File: src/rtl/ps2_host_tx.sv
// PS/2 host-to-device transmitter: claims the bus, shifts one byte with odd
// parity on device clock falls, then checks the device acknowledge.
module ps2_host_tx #(
    parameter int INHIBIT_CYCLES = 4800,
    parameter int TIMEOUT_CYCLES = 600000
) (
    input  logic       CLK,
    input  logic       RESET,
    input  logic [7:0] TX_DATA,
    input  logic       TX_VALID,
    output logic       TX_READY,
    output logic       TX_BUSY,
    output logic       TX_DONE,
    output logic       TX_ERROR,
    input  logic       PS2_CLK_IN,
    input  logic       PS2_DATA_IN,
    output logic       PS2_CLK_OE,
    output logic       PS2_DATA_OE
);

    localparam int INH_W = $clog2(INHIBIT_CYCLES + 1);
    localparam int TO_W  = $clog2(TIMEOUT_CYCLES + 1);
    localparam logic [INH_W-1:0] INH_LAST  = INH_W'(INHIBIT_CYCLES - 1);
    localparam logic [INH_W-1:0] INH_START = INH_W'(INHIBIT_CYCLES - 2);
    localparam logic [TO_W-1:0]  TO_MAX    = TO_W'(TIMEOUT_CYCLES);
    localparam logic [TO_W-1:0]  TO_FIRE   = TO_W'(TIMEOUT_CYCLES - 1);

    typedef enum logic [2:0] {IDLE, INHIBIT, SHIFT, ACK, WAIT_IDLE} state_t;

    state_t            state;
    logic              clk_meta, clk_sync, clk_prev;
    logic              data_meta, data_sync;
    logic              fall;
    logic              timed_out;
    logic              idle_ok;
    logic [9:0]        shreg;
    logic [3:0]        bit_cnt;
    logic [INH_W-1:0]  inh_cnt;
    logic [TO_W-1:0]   to_cnt;
    logic              ack_ok;

    assign fall      = clk_prev & ~clk_sync;
    assign timed_out = (to_cnt >= TO_FIRE);
    assign idle_ok   = (state == WAIT_IDLE) && clk_sync && data_sync;

    // Presetting to 1 keeps a released bus from looking like a falling edge.
    always_ff @(posedge CLK or negedge RESET) begin
        if (!RESET) begin
            clk_meta  <= 1'b1;
            clk_sync  <= 1'b1;
            clk_prev  <= 1'b1;
            data_meta <= 1'b1;
            data_sync <= 1'b1;
        end else begin
            clk_meta  <= PS2_CLK_IN;
            clk_sync  <= clk_meta;
            clk_prev  <= clk_sync;
            data_meta <= PS2_DATA_IN;
            data_sync <= data_meta;
        end
    end

    always_ff @(posedge CLK or negedge RESET) begin
        if (!RESET) begin
            state       <= IDLE;
            TX_READY    <= 1'b0;
            TX_BUSY     <= 1'b0;
            TX_DONE     <= 1'b0;
            TX_ERROR    <= 1'b0;
            PS2_CLK_OE  <= 1'b0;
            PS2_DATA_OE <= 1'b0;
            shreg       <= '0;
            bit_cnt     <= '0;
            inh_cnt     <= '0;
            to_cnt      <= '0;
            ack_ok      <= 1'b0;
        end else begin
            TX_DONE  <= 1'b0;
            TX_ERROR <= 1'b0;
            case (state)
                IDLE: begin
                    if (TX_VALID && TX_READY) begin
                        shreg      <= {1'b1, ~^TX_DATA, TX_DATA};
                        bit_cnt    <= '0;
                        inh_cnt    <= '0;
                        PS2_CLK_OE <= 1'b1;
                        TX_READY   <= 1'b0;
                        TX_BUSY    <= 1'b1;
                        state      <= INHIBIT;
                    end else begin
                        TX_READY <= 1'b1;
                    end
                end
                INHIBIT: begin
                    if (inh_cnt == INH_LAST) begin
                        PS2_CLK_OE <= 1'b0;
                        to_cnt     <= '0;
                        state      <= SHIFT;
                    end else begin
                        inh_cnt <= inh_cnt + 1'b1;
                        // Start bit goes out one cycle before the clock is released.
                        if (inh_cnt == INH_START) begin
                            PS2_DATA_OE <= 1'b1;
                        end
                    end
                end
                SHIFT: begin
                    if (fall) begin
                        bit_cnt     <= bit_cnt + 1'b1;
                        PS2_DATA_OE <= ~shreg[0];
                        shreg       <= {1'b0, shreg[9:1]};
                        if (bit_cnt == 4'd9) begin
                            state <= ACK;
                        end
                    end
                end
                ACK: begin
                    if (fall) begin
                        bit_cnt <= bit_cnt + 1'b1;
                        ack_ok  <= ~data_sync;
                        state   <= WAIT_IDLE;
                    end
                end
                WAIT_IDLE: begin
                    if (idle_ok) begin
                        TX_DONE  <= ack_ok;
                        TX_ERROR <= ~ack_ok;
                        TX_BUSY  <= 1'b0;
                        state    <= IDLE;
                    end
                end
                default: state <= IDLE;
            endcase

            // Device watchdog; a fall always wins over an expiring count.
            if (state inside {SHIFT, ACK, WAIT_IDLE}) begin
                if (fall) begin
                    to_cnt <= '0;
                end else if (timed_out && !idle_ok) begin
                    PS2_CLK_OE  <= 1'b0;
                    PS2_DATA_OE <= 1'b0;
                    TX_ERROR    <= 1'b1;
                    TX_DONE     <= 1'b0;
                    TX_BUSY     <= 1'b0;
                    state       <= IDLE;
                end else if (to_cnt != TO_MAX) begin
                    to_cnt <= to_cnt + 1'b1;
                end
            end
        end
    end

endmodule

File: config.mk
export PLATFORM = asap7
export DESIGN_NAME = ps2_host_tx
export DESIGN_NICKNAME = d
export VERILOG_FILES = /design/src/rtl/ps2_host_tx.sv
export SDC_FILE = /design/constraint.sdc
export NUM_CORES = 1
export LEC_CHECK = 0
export ABC_CLOCK_PERIOD_IN_PS = 350
export BUFFER_PORTS_ARGS = -buffer_cell BUFx2_ASAP7_75t_R
export CAP_MARGIN = 20
export CORE_MARGIN = 3
export CORE_UTILIZATION = 37
export CORNER = TC
export DETAILED_ROUTE_END_ITERATION = 10
export PLACE_DENSITY = 0.64
export REMOVE_ABC_BUFFERS = 1
export SYNTH_ARGS = -nofsm -noshare
export SYNTH_HDL_FRONTEND = slang
export SYNTH_SLANG_ARGS = --single-unit
File: constraint.sdc
# times in ps, capacitances in fF
create_clock -name CLK -period 350 [get_ports CLK]
set_input_delay 35 -clock CLK [delete_from_list [all_inputs] [get_ports CLK]]
set_output_delay 35 -clock CLK [all_outputs]
set_load 5 [all_outputs]
==> flow_metrics.py, run 1 <==
metrics = {
    "run_status": {
        "status": "finished, final reports clean",
    },
    "synthesis": {
        "synthXorXnorAreaFrac": 0.0363,
        "synth_flop_cell": "DFFASRHQNx1",
        "synthAdderAreaFrac": 0,
        "ys_types": 36,
        "synth_simple_gate_area_frac": 0.246,
        "synth_compound_area_frac": 0.248,
        "synth_area_leaders": "DFFASRHQNx1, OA211x2, NAND2x1",
        "synthTopCellsByCount": "DFFASRHQNx1, INVx1, NAND2x1",
        "synth_comb_area_leader": "compound AO/OA/AOI/OAI gates",
        "yosysTopAreaCellShare": 0.407,
        "synth_most_common_cell": "DFFASRHQNx1",
        "syn_avg_cell_area_um2": 0.139,
        "ys_warn_count": 1,
        "yosysSeqAreaShare": 0.407,
        "async_reset_ff_frac": 1.00,
        "synth_top_cell_by_area": "DFFASRHQNx1",
        "ys_ff_latch": 62,
        "netlist_instances": 415,
        "syn_area_um2": 57.8,
    },
    "timing": {
        "finalSetupViolations": 0,
        "skew_ps": 4.18,
        "drv_slew": 0,
        "period_share": 0.985,
        "fmax_ghz": 2.90,
        "timing.final.ws_setup_ps": 5.11,
        "tightest_slew_ps": 191,
        "period_needed_ps": 345,
        "slew-limit-headroom": 0.404,
        "hold_viol": 0,
    },
    "worst_setup_path": {
        "cp_max_fo": 6,
        "cp-startpoint": "to_cnt[3]",
        "cp.arrival_ps": 390,
        "start_kind": "register",
        "reg2reg_from": "to_cnt[3]",
        "reg2reg_depth": 7,
        "critPathRequiredTime_ps": 395,
        "worstSetupEndpoint": "to_cnt[15]",
        "endpoint_kind": "register",
        "r2r_slack_ps": 5,
        "r2r_end": "to_cnt[15]",
        "path_class": "register to register",
    },
    "cts": {
        "cts_root_buf": "BUFx4",
        "clock-sinks": 62,
        "cts_tree": "built",
        "clockBufferDepth": 2,
        "cts-buffers-inserted": 9,
        "worstSkewPairLatency_ps": 64,
        "htree_num_levels": 3,
        "clk_pin_slew_ps": 22,
    },
    "power_and_ir_drop": {
        "max-vdd-ir-drop_mv": 2.46,
        "power_leakage_nw": 58.6,
        "p_per_area_nw_per_um2": 7300,
        "p_total_uw": 510,
    },
    "routing": {
        "postRouteWirelength_um": 1260,
        "drc": 0,
        "vias": 4375,
        "vias_per_cell": 6.85,
        "ant_nets": 0,
        "first_iter_violations": 109,
        "wl_per_cell_um": 1.97,
        "first_pass_iters": 4,
    },
    "finish": {
        "multiInputGateArea_um2": 31.0,
        "num_antenna_cells": 0,
        "utilization": 0.463,
        "nNetsFinal": 557,
        "regArea_um2": 23.5,
        "fin_cells": 639,
        "drive_gt1_frac": 0.322,
        "synthToLayoutAreaGrowth_pct": 20.8,
        "fin_area_um2": 69.8,
        "fillerInstances": 746,
    },
    "die": {
        "die_x_um": 18.5,
        "die_h_um": 18.5,
        "coreArea_um2": 151,
        "io_pins": 19,
        "rows": 45,
        "start_util": 0.383,
        "die-area_um2": 342,
    },
    "worst_hold_path": {
        "hold_path_class": "input pin to asynchronous set/reset pin",
    },
    "global_routing": {
        "gr-total-overflow": 0,
        "grt_usage": 0.0446,
        "grt_max_degree": 41,
        "grt_pass1_wl_um": 2000,
        "grt_pass1_vias": 4093,
    },
    "placed_design": {
        "port_buffers": 18,
        "place_area_um2": 66.9,
        "dp_slack_ps": 3.21,
        "hpwl_um": 941,
        "gp_congestion": 0.520,
        "dp_cells": 610,
    },
    "run": {
        "drv_cap": 0,
    },
}
-- critical path, stage by stage (launching register included) --
cell and delay [ps]:
DFFASRHQNx1 79, OR5x1 61, OR5x1 64, BUFx3 30, NOR2x1 15, AND2x2 24, AO221x1 26, AO32x1 25
-- metal layers --
| layer | wire (µm) | track usage | part of all wire | up-vias |
|---|---|---|---|---|
| M3 | 648 | 0.0890 | 0.51 | 206 |
| M6 | 0 | 0 | 0 | 0 |
| M5 | 22 | 0.0108 | 0.017 | 0 |
| M1 | - | - | - | 1686 |
| M2 | 461 | 0.0934 | 0.37 | 2457 |
| M4 | 127 | 0.0233 | 0.10 | 26 |
| M7 | 0 | 0 | 0 | - |
-- how the worst min path moves through the flow --
stage / slack [ps] / endpoint / cells after the start
3_3_place_gp: 41 / data_meta / 1
6_report: 2 / to_cnt[19] / 1
4_1_cts: 0.3 / data_meta / 3
5_1_grt: 6 / to_cnt[19] / 1
2_1_floorplan: 8 / clk_meta / 0
3_5_place_dp: 41 / data_meta / 1
-- logic make-up after synthesis --
group,after synthesis
flip-flops,62
XOR/XNOR,13
buffers and inverters,67
AO/OA/AOI/OAI,120
AND/OR/NAND/NOR,152
other,1
-- cell type report --
class                      instances  area share
clock buffer                      12      0.0178
clock inverter                     4     0.00543
inverter                          49      0.0307
multi-input combinational        286       0.443
sequential                        62       0.337
tap                               90      0.0376
tie                               62      0.0389
timing repair buffer              74      0.0894
-- cell usage in the layout, fill, tap and decap left out, types with 17 or more instances in the layout --
master	instances
DFFASRHQNx1	62
BUFx3	48
TIEHIx1	62
OA211x2	25
AND3x1	22
AOI21x1	17
NOR2x1	18
NAND2x1	29
AND2x2	17
OR3x1	20
INVx1	49
BUFx2	26
AO21x1	27
-- where the power goes --
part	total, mW	internal, mW	leakage [nW]	switching (mW)
logic	0.139	0.0646	46.7	0.0744
clock network	0.149	0.0673	1.91	0.0821
registers	0.221	0.195	9.90	0.0258
total	0.510	0.327	58.6	0.182
-- sequential cells by signal, indices dropped and copies added (netlist names) --
register     count
clk_prev         1
TX_ERROR         1
TX_DONE          1
data_sync        1
state            3
clk_sync         1
PS2_CLK_OE       1
to_cnt          20
bit_cnt          4
ack_ok           1
shreg           10
TX_BUSY          1
clk_meta         1
inh_cnt         13
data_meta        1
TX_READY         1
PS2_DATA_OE      1
-- what timing repair did --
| item | in CTS | in global routing |
|---|---|---|
| setup buffers | 0 | 6 |
| hold buffers | 4 | 2 |
| endpoints found under the setup margin | 0 | 9 |
| resized for setup | 0 | 3 |
| endpoints found under the hold margin | 2 | 2 |
-- metrics by stage --
stage          TNS [ps]  hold slack (ps)
3_5_place_dp          0             40.6
2_1_floorplan     -63.6             8.33
6_report              0             1.94
3_3_place_gp          0             40.7
5_1_grt           -1.74             6.19
4_1_cts               0            0.266
No activity file was read; power rests on OpenSTA's default activity.
==> run 2: changes to the inputs <==
--- a/config.mk
+++ b/config.mk
@@ -8,7 +8,6 @@
 export ABC_CLOCK_PERIOD_IN_PS = 350
 export BUFFER_PORTS_ARGS = -buffer_cell BUFx2_ASAP7_75t_R
 export CAP_MARGIN = 20
-export CORE_MARGIN = 3
 export CORE_UTILIZATION = 37
 export CORNER = TC
 export DETAILED_ROUTE_END_ITERATION = 10
==> run 2 against run 1 <==
Sequential share of layout area unchanged. First-iteration DRC count decreased by 17%. Clock skew decreased by 0.57 ps. Core utilization unchanged. Final cell count unchanged. Hold slack improved by 0.52 ps. Count of clock-buffer cells in the layout increased by 1. Critical path depth unchanged. Clock power increased by 7%. Critical endpoint is now to_cnt[16]. Largest cell class unchanged. Largest power group unchanged. Highest routed layer unchanged.
==> flow_metrics.py, run 2 (synthesized netlist as in run 1, its figures left out) <==
metrics = {
    "cts": {
        "htree_num_levels": 3,
        "clk_pin_slew_ps": 20,
        "clock-sinks": 62,
        "clockBufferDepth": 2,
        "cts_tree": "built",
        "cts_root_buf": "BUFx4",
        "cts-buffers-inserted": 9,
        "worstSkewPairLatency_ps": 63,
    },
    "run": {
        "drv_cap": 0,
    },
    "worst_setup_path": {
        "worst_path_largest_cell_delay_ps": 76,
        "r2r_end": "to_cnt[16]",
        "path_cells": "BUFx3 -> OR4x1 -> OR3x1 -> OR5x1 -> OA21x2 -> OA211x2 -> OAI22x1",
        "worstSetupEndpoint": "to_cnt[16]",
        "critPathRequiredTime_ps": 394,
        "path_depth": 7,
        "cp_max_fo": 10,
        "reg2reg_depth": 7,
        "start_kind": "register",
        "path_class": "register to register",
        "cpLargestDelayFamily": "simple AND/OR/NAND/NOR gates",
        "cp.arrival_ps": 389,
        "r2r_slack_ps": 5,
        "path_buf_inv": 1,
        "cpMaxStageDelayCell": "DFFASRHQNx1",
        "cp-startpoint": "to_cnt[0]",
        "endpoint_kind": "register",
        "reg2reg_from": "to_cnt[0]",
    },
    "finish": {
        "largest_reg_flops": 20,
        "drive_gt1_frac": 0.321,
        "fin_area_um2": 69.8,
        "regMostFlops": "to_cnt",
        "utilization": 0.463,
        "fillerInstances": 745,
        "top_regs": "to_cnt: 20 flops, inh_cnt: 13 flops, shreg: 10 flops",
        "final_cell_mix": "DFFASRHQNx1, TIEHIx1, INVx1, BUFx3, NAND2x1",
        "regArea_um2": 23.5,
        "synthToLayoutAreaGrowth_pct": 20.8,
        "multiInputGateArea_um2": 30.8,
        "nNetsFinal": 558,
        "num_antenna_cells": 0,
    },
    "routing": {
        "vias": 4517,
        "first_iter_violations": 90,
        "postRouteWirelength_um": 1240,
        "vias_per_cell": 7.07,
        "first_pass_iters": 4,
        "drc": 0,
        "wl_per_cell_um": 1.94,
        "ant_nets": 0,
    },
    "timing": {
        "finalSetupViolations": 0,
        "tightest_slew_ps": 94.1,
        "fmax_ghz": 2.90,
        "tns_ps": 0,
        "skew_ps": 3.60,
        "period_share": 0.986,
        "hold_viol": 0,
        "slew-limit-headroom": 0.706,
        "drv_slew": 0,
        "period_needed_ps": 345,
    },
    "placed_design": {
        "hpwl_um": 917,
        "place_area_um2": 66.9,
        "port_buffers": 18,
        "gp_congestion": 0.539,
    },
    "die": {
        "die_x_um": 14.5,
        "start_util": 0.383,
        "rows": 45,
        "coreArea_um2": 151,
        "die_h_um": 14.5,
        "die-area_um2": 210,
        "io_pins": 19,
    },
    "power_and_ir_drop": {
        "power_leakage_nw": 58.7,
        "max-vdd-ir-drop_mv": 2.03,
        "pwr-share-comb": 0.268,
        "power.internal_uw": 345,
        "switching_share": 0.338,
        "share_seq_of_total_power": 0.424,
        "p_total_uw": 521,
        "p_per_area_nw_per_um2": 7470,
        "power_switching_uw": 176,
        "p_clk_frac": 0.308,
    },
    "run_status": {
        "status": "finished, final reports clean",
    },
    "worst_hold_path": {
        "hold_path_class": "input pin to asynchronous set/reset pin",
    },
    "global_routing": {
        "grt_max_degree": 23,
        "gr-total-overflow": 0,
        "grt_usage": 0.0738,
        "grt_pass1_vias": 4089,
        "grt_pass1_wl_um": 2000,
    },
}
## run 2: cell types whose count changed in the layout (fill, tap and decap cells not counted)
cell    before  now
BUFx3       48   49
BUFx10       0    2
INVx5        2    0
BUFx6f       2    1
NOR3x2       1    0
INVx4        2    1
INVx3        0    1
NOR3x1       2    3
## run 2: area by class of cell
type	count	area share
tie cells	62	0.0389
inverters	49	0.0307
well taps	90	0.0376
multi-input cells	286	0.442
flip-flops and latches	62	0.337
clock buffers	13	0.0226
repair buffers	75	0.0896
clock inverters	2	0.00230
## run 2: worst min path at each step
stage,start,endpoint,slack [ps],depth (start not counted)
final,RESET,state[0],2,3
after global routing,PS2_DATA_IN,data_meta,0.2,3
after CTS,PS2_CLK_IN,clk_meta,3,3
after detailed placement,PS2_CLK_IN,clk_meta,40,1
after global placement,PS2_DATA_IN,data_meta,41,1
after floorplan,RESET,clk_meta,8,0
## run 2: worst register-to-register path: cells and delay by family (launching register included)
kind,cells,stage delay (ps)
buffers and inverters,1,30
and+or+nand+nor,3,126
DFF,1,76
AOI/OAI and AO/OA,3,95
## run 2: power groups by stage
stage	clock network (mW)	registers, mW	logic [mW]
2_1_floorplan	0	0.228	0.0998
3_3_place_gp	0	0.225	0.136
6_report	0.160	0.221	0.140
5_1_grt	0.170	0.223	0.148
4_1_cts	0.162	0.221	0.140
3_5_place_dp	0	0.226	0.138
## run 2: per-layer routing
layer / global-route usage / share of wire / routed length (µm) / vias to the layer above
M1: - / - / - / 1689
M2: 0.164 / 0.38 / 470 / 2567
M3: 0.151 / 0.51 / 637 / 236
M4: 0.0258 / 0.090 / 111 / 25
M5: 0.0169 / 0.017 / 21 / 0
M6: 0 / 0 / 0 / 0
M7: 0 / 0 / 0 / -
## run 2: metrics by stage
stage | setup WS [ps] | hold slack, ps | instances
6_report | 4.80 | 2.46 | 639
5_1_grt | -0.232 | 0.151 | 639
4_1_cts | 5.78 | 2.58 | 633
3_5_place_dp | 8.19 | 40.5 | 611
3_3_place_gp | 12.1 | 40.6 | 611
2_1_floorplan | -10.6 | 8.33 | 458
## run 2: timing repair
action | CTS | global route
hold buffers | 7 | 0
gates resized for setup | 0 | 2
setup endpoints to repair | 0 | 9
endpoints found under the hold margin | 20 | 0
setup buffers | 0 | 5
==> run 3: changes to the inputs <==
--- a/config.mk
+++ b/config.mk
@@ -5,13 +5,13 @@
 export SDC_FILE = /design/constraint.sdc
 export NUM_CORES = 1
 export LEC_CHECK = 0
-export ABC_CLOCK_PERIOD_IN_PS = 350
+export ABC_CLOCK_PERIOD_IN_PS = 430
 export BUFFER_PORTS_ARGS = -buffer_cell BUFx2_ASAP7_75t_R
 export CAP_MARGIN = 20
 export CORE_UTILIZATION = 37
 export CORNER = TC
 export DETAILED_ROUTE_END_ITERATION = 10
-export PLACE_DENSITY = 0.64
+export PLACE_DENSITY = 0.62
 export REMOVE_ABC_BUFFERS = 1
 export SYNTH_ARGS = -nofsm -noshare
 export SYNTH_HDL_FRONTEND = slang
==> constraint.sdc (replaced) <==
# times in ps, capacitances in fF
create_clock -name CLK -period 430 [get_ports CLK]
set_input_delay 43 -clock CLK [delete_from_list [all_inputs] [get_ports CLK]]
set_output_delay 43 -clock CLK [all_outputs]
set_load 5 [all_outputs]
==> run 3 against run 2 <==
Fmax decreased by 8.7%. Core utilization is 2.8 points lower. Highest routed layer unchanged. Combinational power decreased by 28%. Non-clock buffer count shrank 46. Sequential share of layout area up 2.2 points. Clock power is 20% lower. Routed wire length shrank 5.6%.
==> flow_metrics.py, run 3 (synthesized netlist as in run 1, its figures left out) <==
metrics = {
    "run_status": {
        "status": "finished, final reports clean",
    },
    "worst_setup_path": {
        "path_class": "register to register",
        "r2r_slack_ps": 52,
        "endpoint_kind": "register",
        "cp_max_fo": 10,
        "critPathRequiredTime_ps": 475,
        "cp-startpoint": "to_cnt[17]",
        "start_kind": "register",
        "cp.arrival_ps": 423,
        "reg2reg_from": "to_cnt[17]",
    },
    "finish": {
        "fillerInstances": 737,
        "top_regs": "to_cnt: 20 flops, inh_cnt: 13 flops, shreg: 10 flops",
        "drive_gt1_frac": 0.254,
        "fin_area_um2": 65.6,
        "largest_reg_flops": 20,
        "regMostFlops": "to_cnt",
        "fin_cells": 593,
        "num_antenna_cells": 0,
        "nNetsFinal": 511,
        "final_cell_mix": "DFFASRHQNx1, TIEHIx1, INVx1",
        "utilization": 0.434,
        "synthToLayoutAreaGrowth_pct": 13.4,
    },
    "timing": {
        "slew-limit-headroom": 0.337,
        "tightest_slew_ps": 212,
        "worst_hold_slack_ps": 11.5,
        "skew_ps": 4.05,
        "drv_slew": 0,
        "period_needed_ps": 378,
        "period_share": 0.879,
        "finalSetupViolations": 0,
        "fmax_ghz": 2.64,
        "timing.final.ws_setup_ps": 51.9,
        "hold_viol": 0,
        "tns_ps": 0,
        "rsz0062_at_grt": "no",
    },
    "placed_design": {
        "gp_congestion": 0.554,
        "dp_cells": 573,
        "hpwl_um": 848,
        "port_buffers": 18,
        "place_area_um2": 63.5,
        "dp_slack_ps": 57.2,
    },
    "power_and_ir_drop": {
        "p_total_uw": 413,
        "p_per_area_nw_per_um2": 6300,
        "max-vdd-ir-drop_mv": 1.92,
        "power_leakage_nw": 49.5,
    },
    "routing": {
        "drc": 0,
        "postRouteWirelength_um": 1170,
        "ant_nets": 0,
        "vias_per_cell": 7.24,
        "first_iter_violations": 113,
        "first_pass_iters": 4,
        "vias": 4293,
        "wl_per_cell_um": 1.97,
    },
    "cts": {
        "worstSkewPairLatency_ps": 63,
        "clockBufferDepth": 2,
        "clock-sinks": 62,
        "htree_num_levels": 3,
        "cts_root_buf": "BUFx4",
        "cts-buffers-inserted": 9,
        "clk_pin_slew_ps": 23,
        "cts_tree": "built",
    },
    "die": {
        "coreArea_um2": 151,
        "start_util": 0.383,
        "io_pins": 19,
        "die_h_um": 14.5,
        "die_x_um": 14.5,
        "rows": 45,
        "die-area_um2": 210,
    },
    "worst_hold_path": {
        "hold_path_class": "input pin to register",
        "holdCritStartpoint": "PS2_DATA_IN",
    },
    "global_routing": {
        "grt_usage": 0.0702,
        "grt_pass1_vias": 3921,
        "grt_pass1_wl_um": 1900,
        "gr-total-overflow": 0,
        "grt_max_degree": 45,
    },
    "run": {
        "drv_cap": 0,
    },
}
[run 3: what timing repair did]
| action | 4_1_cts | 5_1_grt |
|---|---|---|
| gates resized for setup | 0 | 0 |
| hold buffers | 4 | 0 |
| endpoints found under the setup margin | 0 | 0 |
| hold endpoints to repair | 2 | 0 |
| setup buffers | 0 | 0 |
[run 3: final cells by class]
cell class / count / area [µm²] / area share
inverter: 49 / 2.14 / 0.0327
sequential: 62 / 23.5 / 0.359
tap: 90 / 2.62 / 0.0400
tie: 62 / 2.71 / 0.0414
multi-input combinational: 285 / 30.6 / 0.467
clock inverter: 4 / 0.350 / 0.00534
timing repair buffer: 29 / 2.22 / 0.0338
clock buffer: 12 / 1.37 / 0.0209
[run 3: report_power, final]
part	switching (mW)	total, mW	internal [mW]	leakage (nW)
Combinational	0.0547	0.101	0.0459	37.5
Clock	0.0664	0.128	0.0617	2.10
Sequential	0.0252	0.184	0.159	9.90
Total	0.146	0.413	0.267	49.5
[run 3: worst paths after layout]
path / to / cells past startpoint
worst max-delay path: to_cnt[1] / 6
worst min-delay path: data_meta / 3
worst max register to register: to_cnt[1] / 6
worst min register to register: data_sync / 1
max in group asynchronous: inh_cnt[12] / 2
min in group asynchronous: to_cnt[17] / 1
[run 3: routing by layer]
layer	share of wire	vias to the layer above	GRT usage	wire, µm
M5	0.016	0	0.0161	19
M2	0.39	2448	0.160	452
M4	0.085	23	0.0260	99
M3	0.51	230	0.140	599
M1	-	1592	-	-
M7	0	-	0	0
M6	0	0	0	0
[run 3: worst max-delay path, stage by stage, from the launching register on]
cell and delay, ps:
DFFASRHQNx1 81, AND2x2 31, AND5x1 58, AND5x1 51
AO21x1 41, AO21x1 55, AO221x1 41
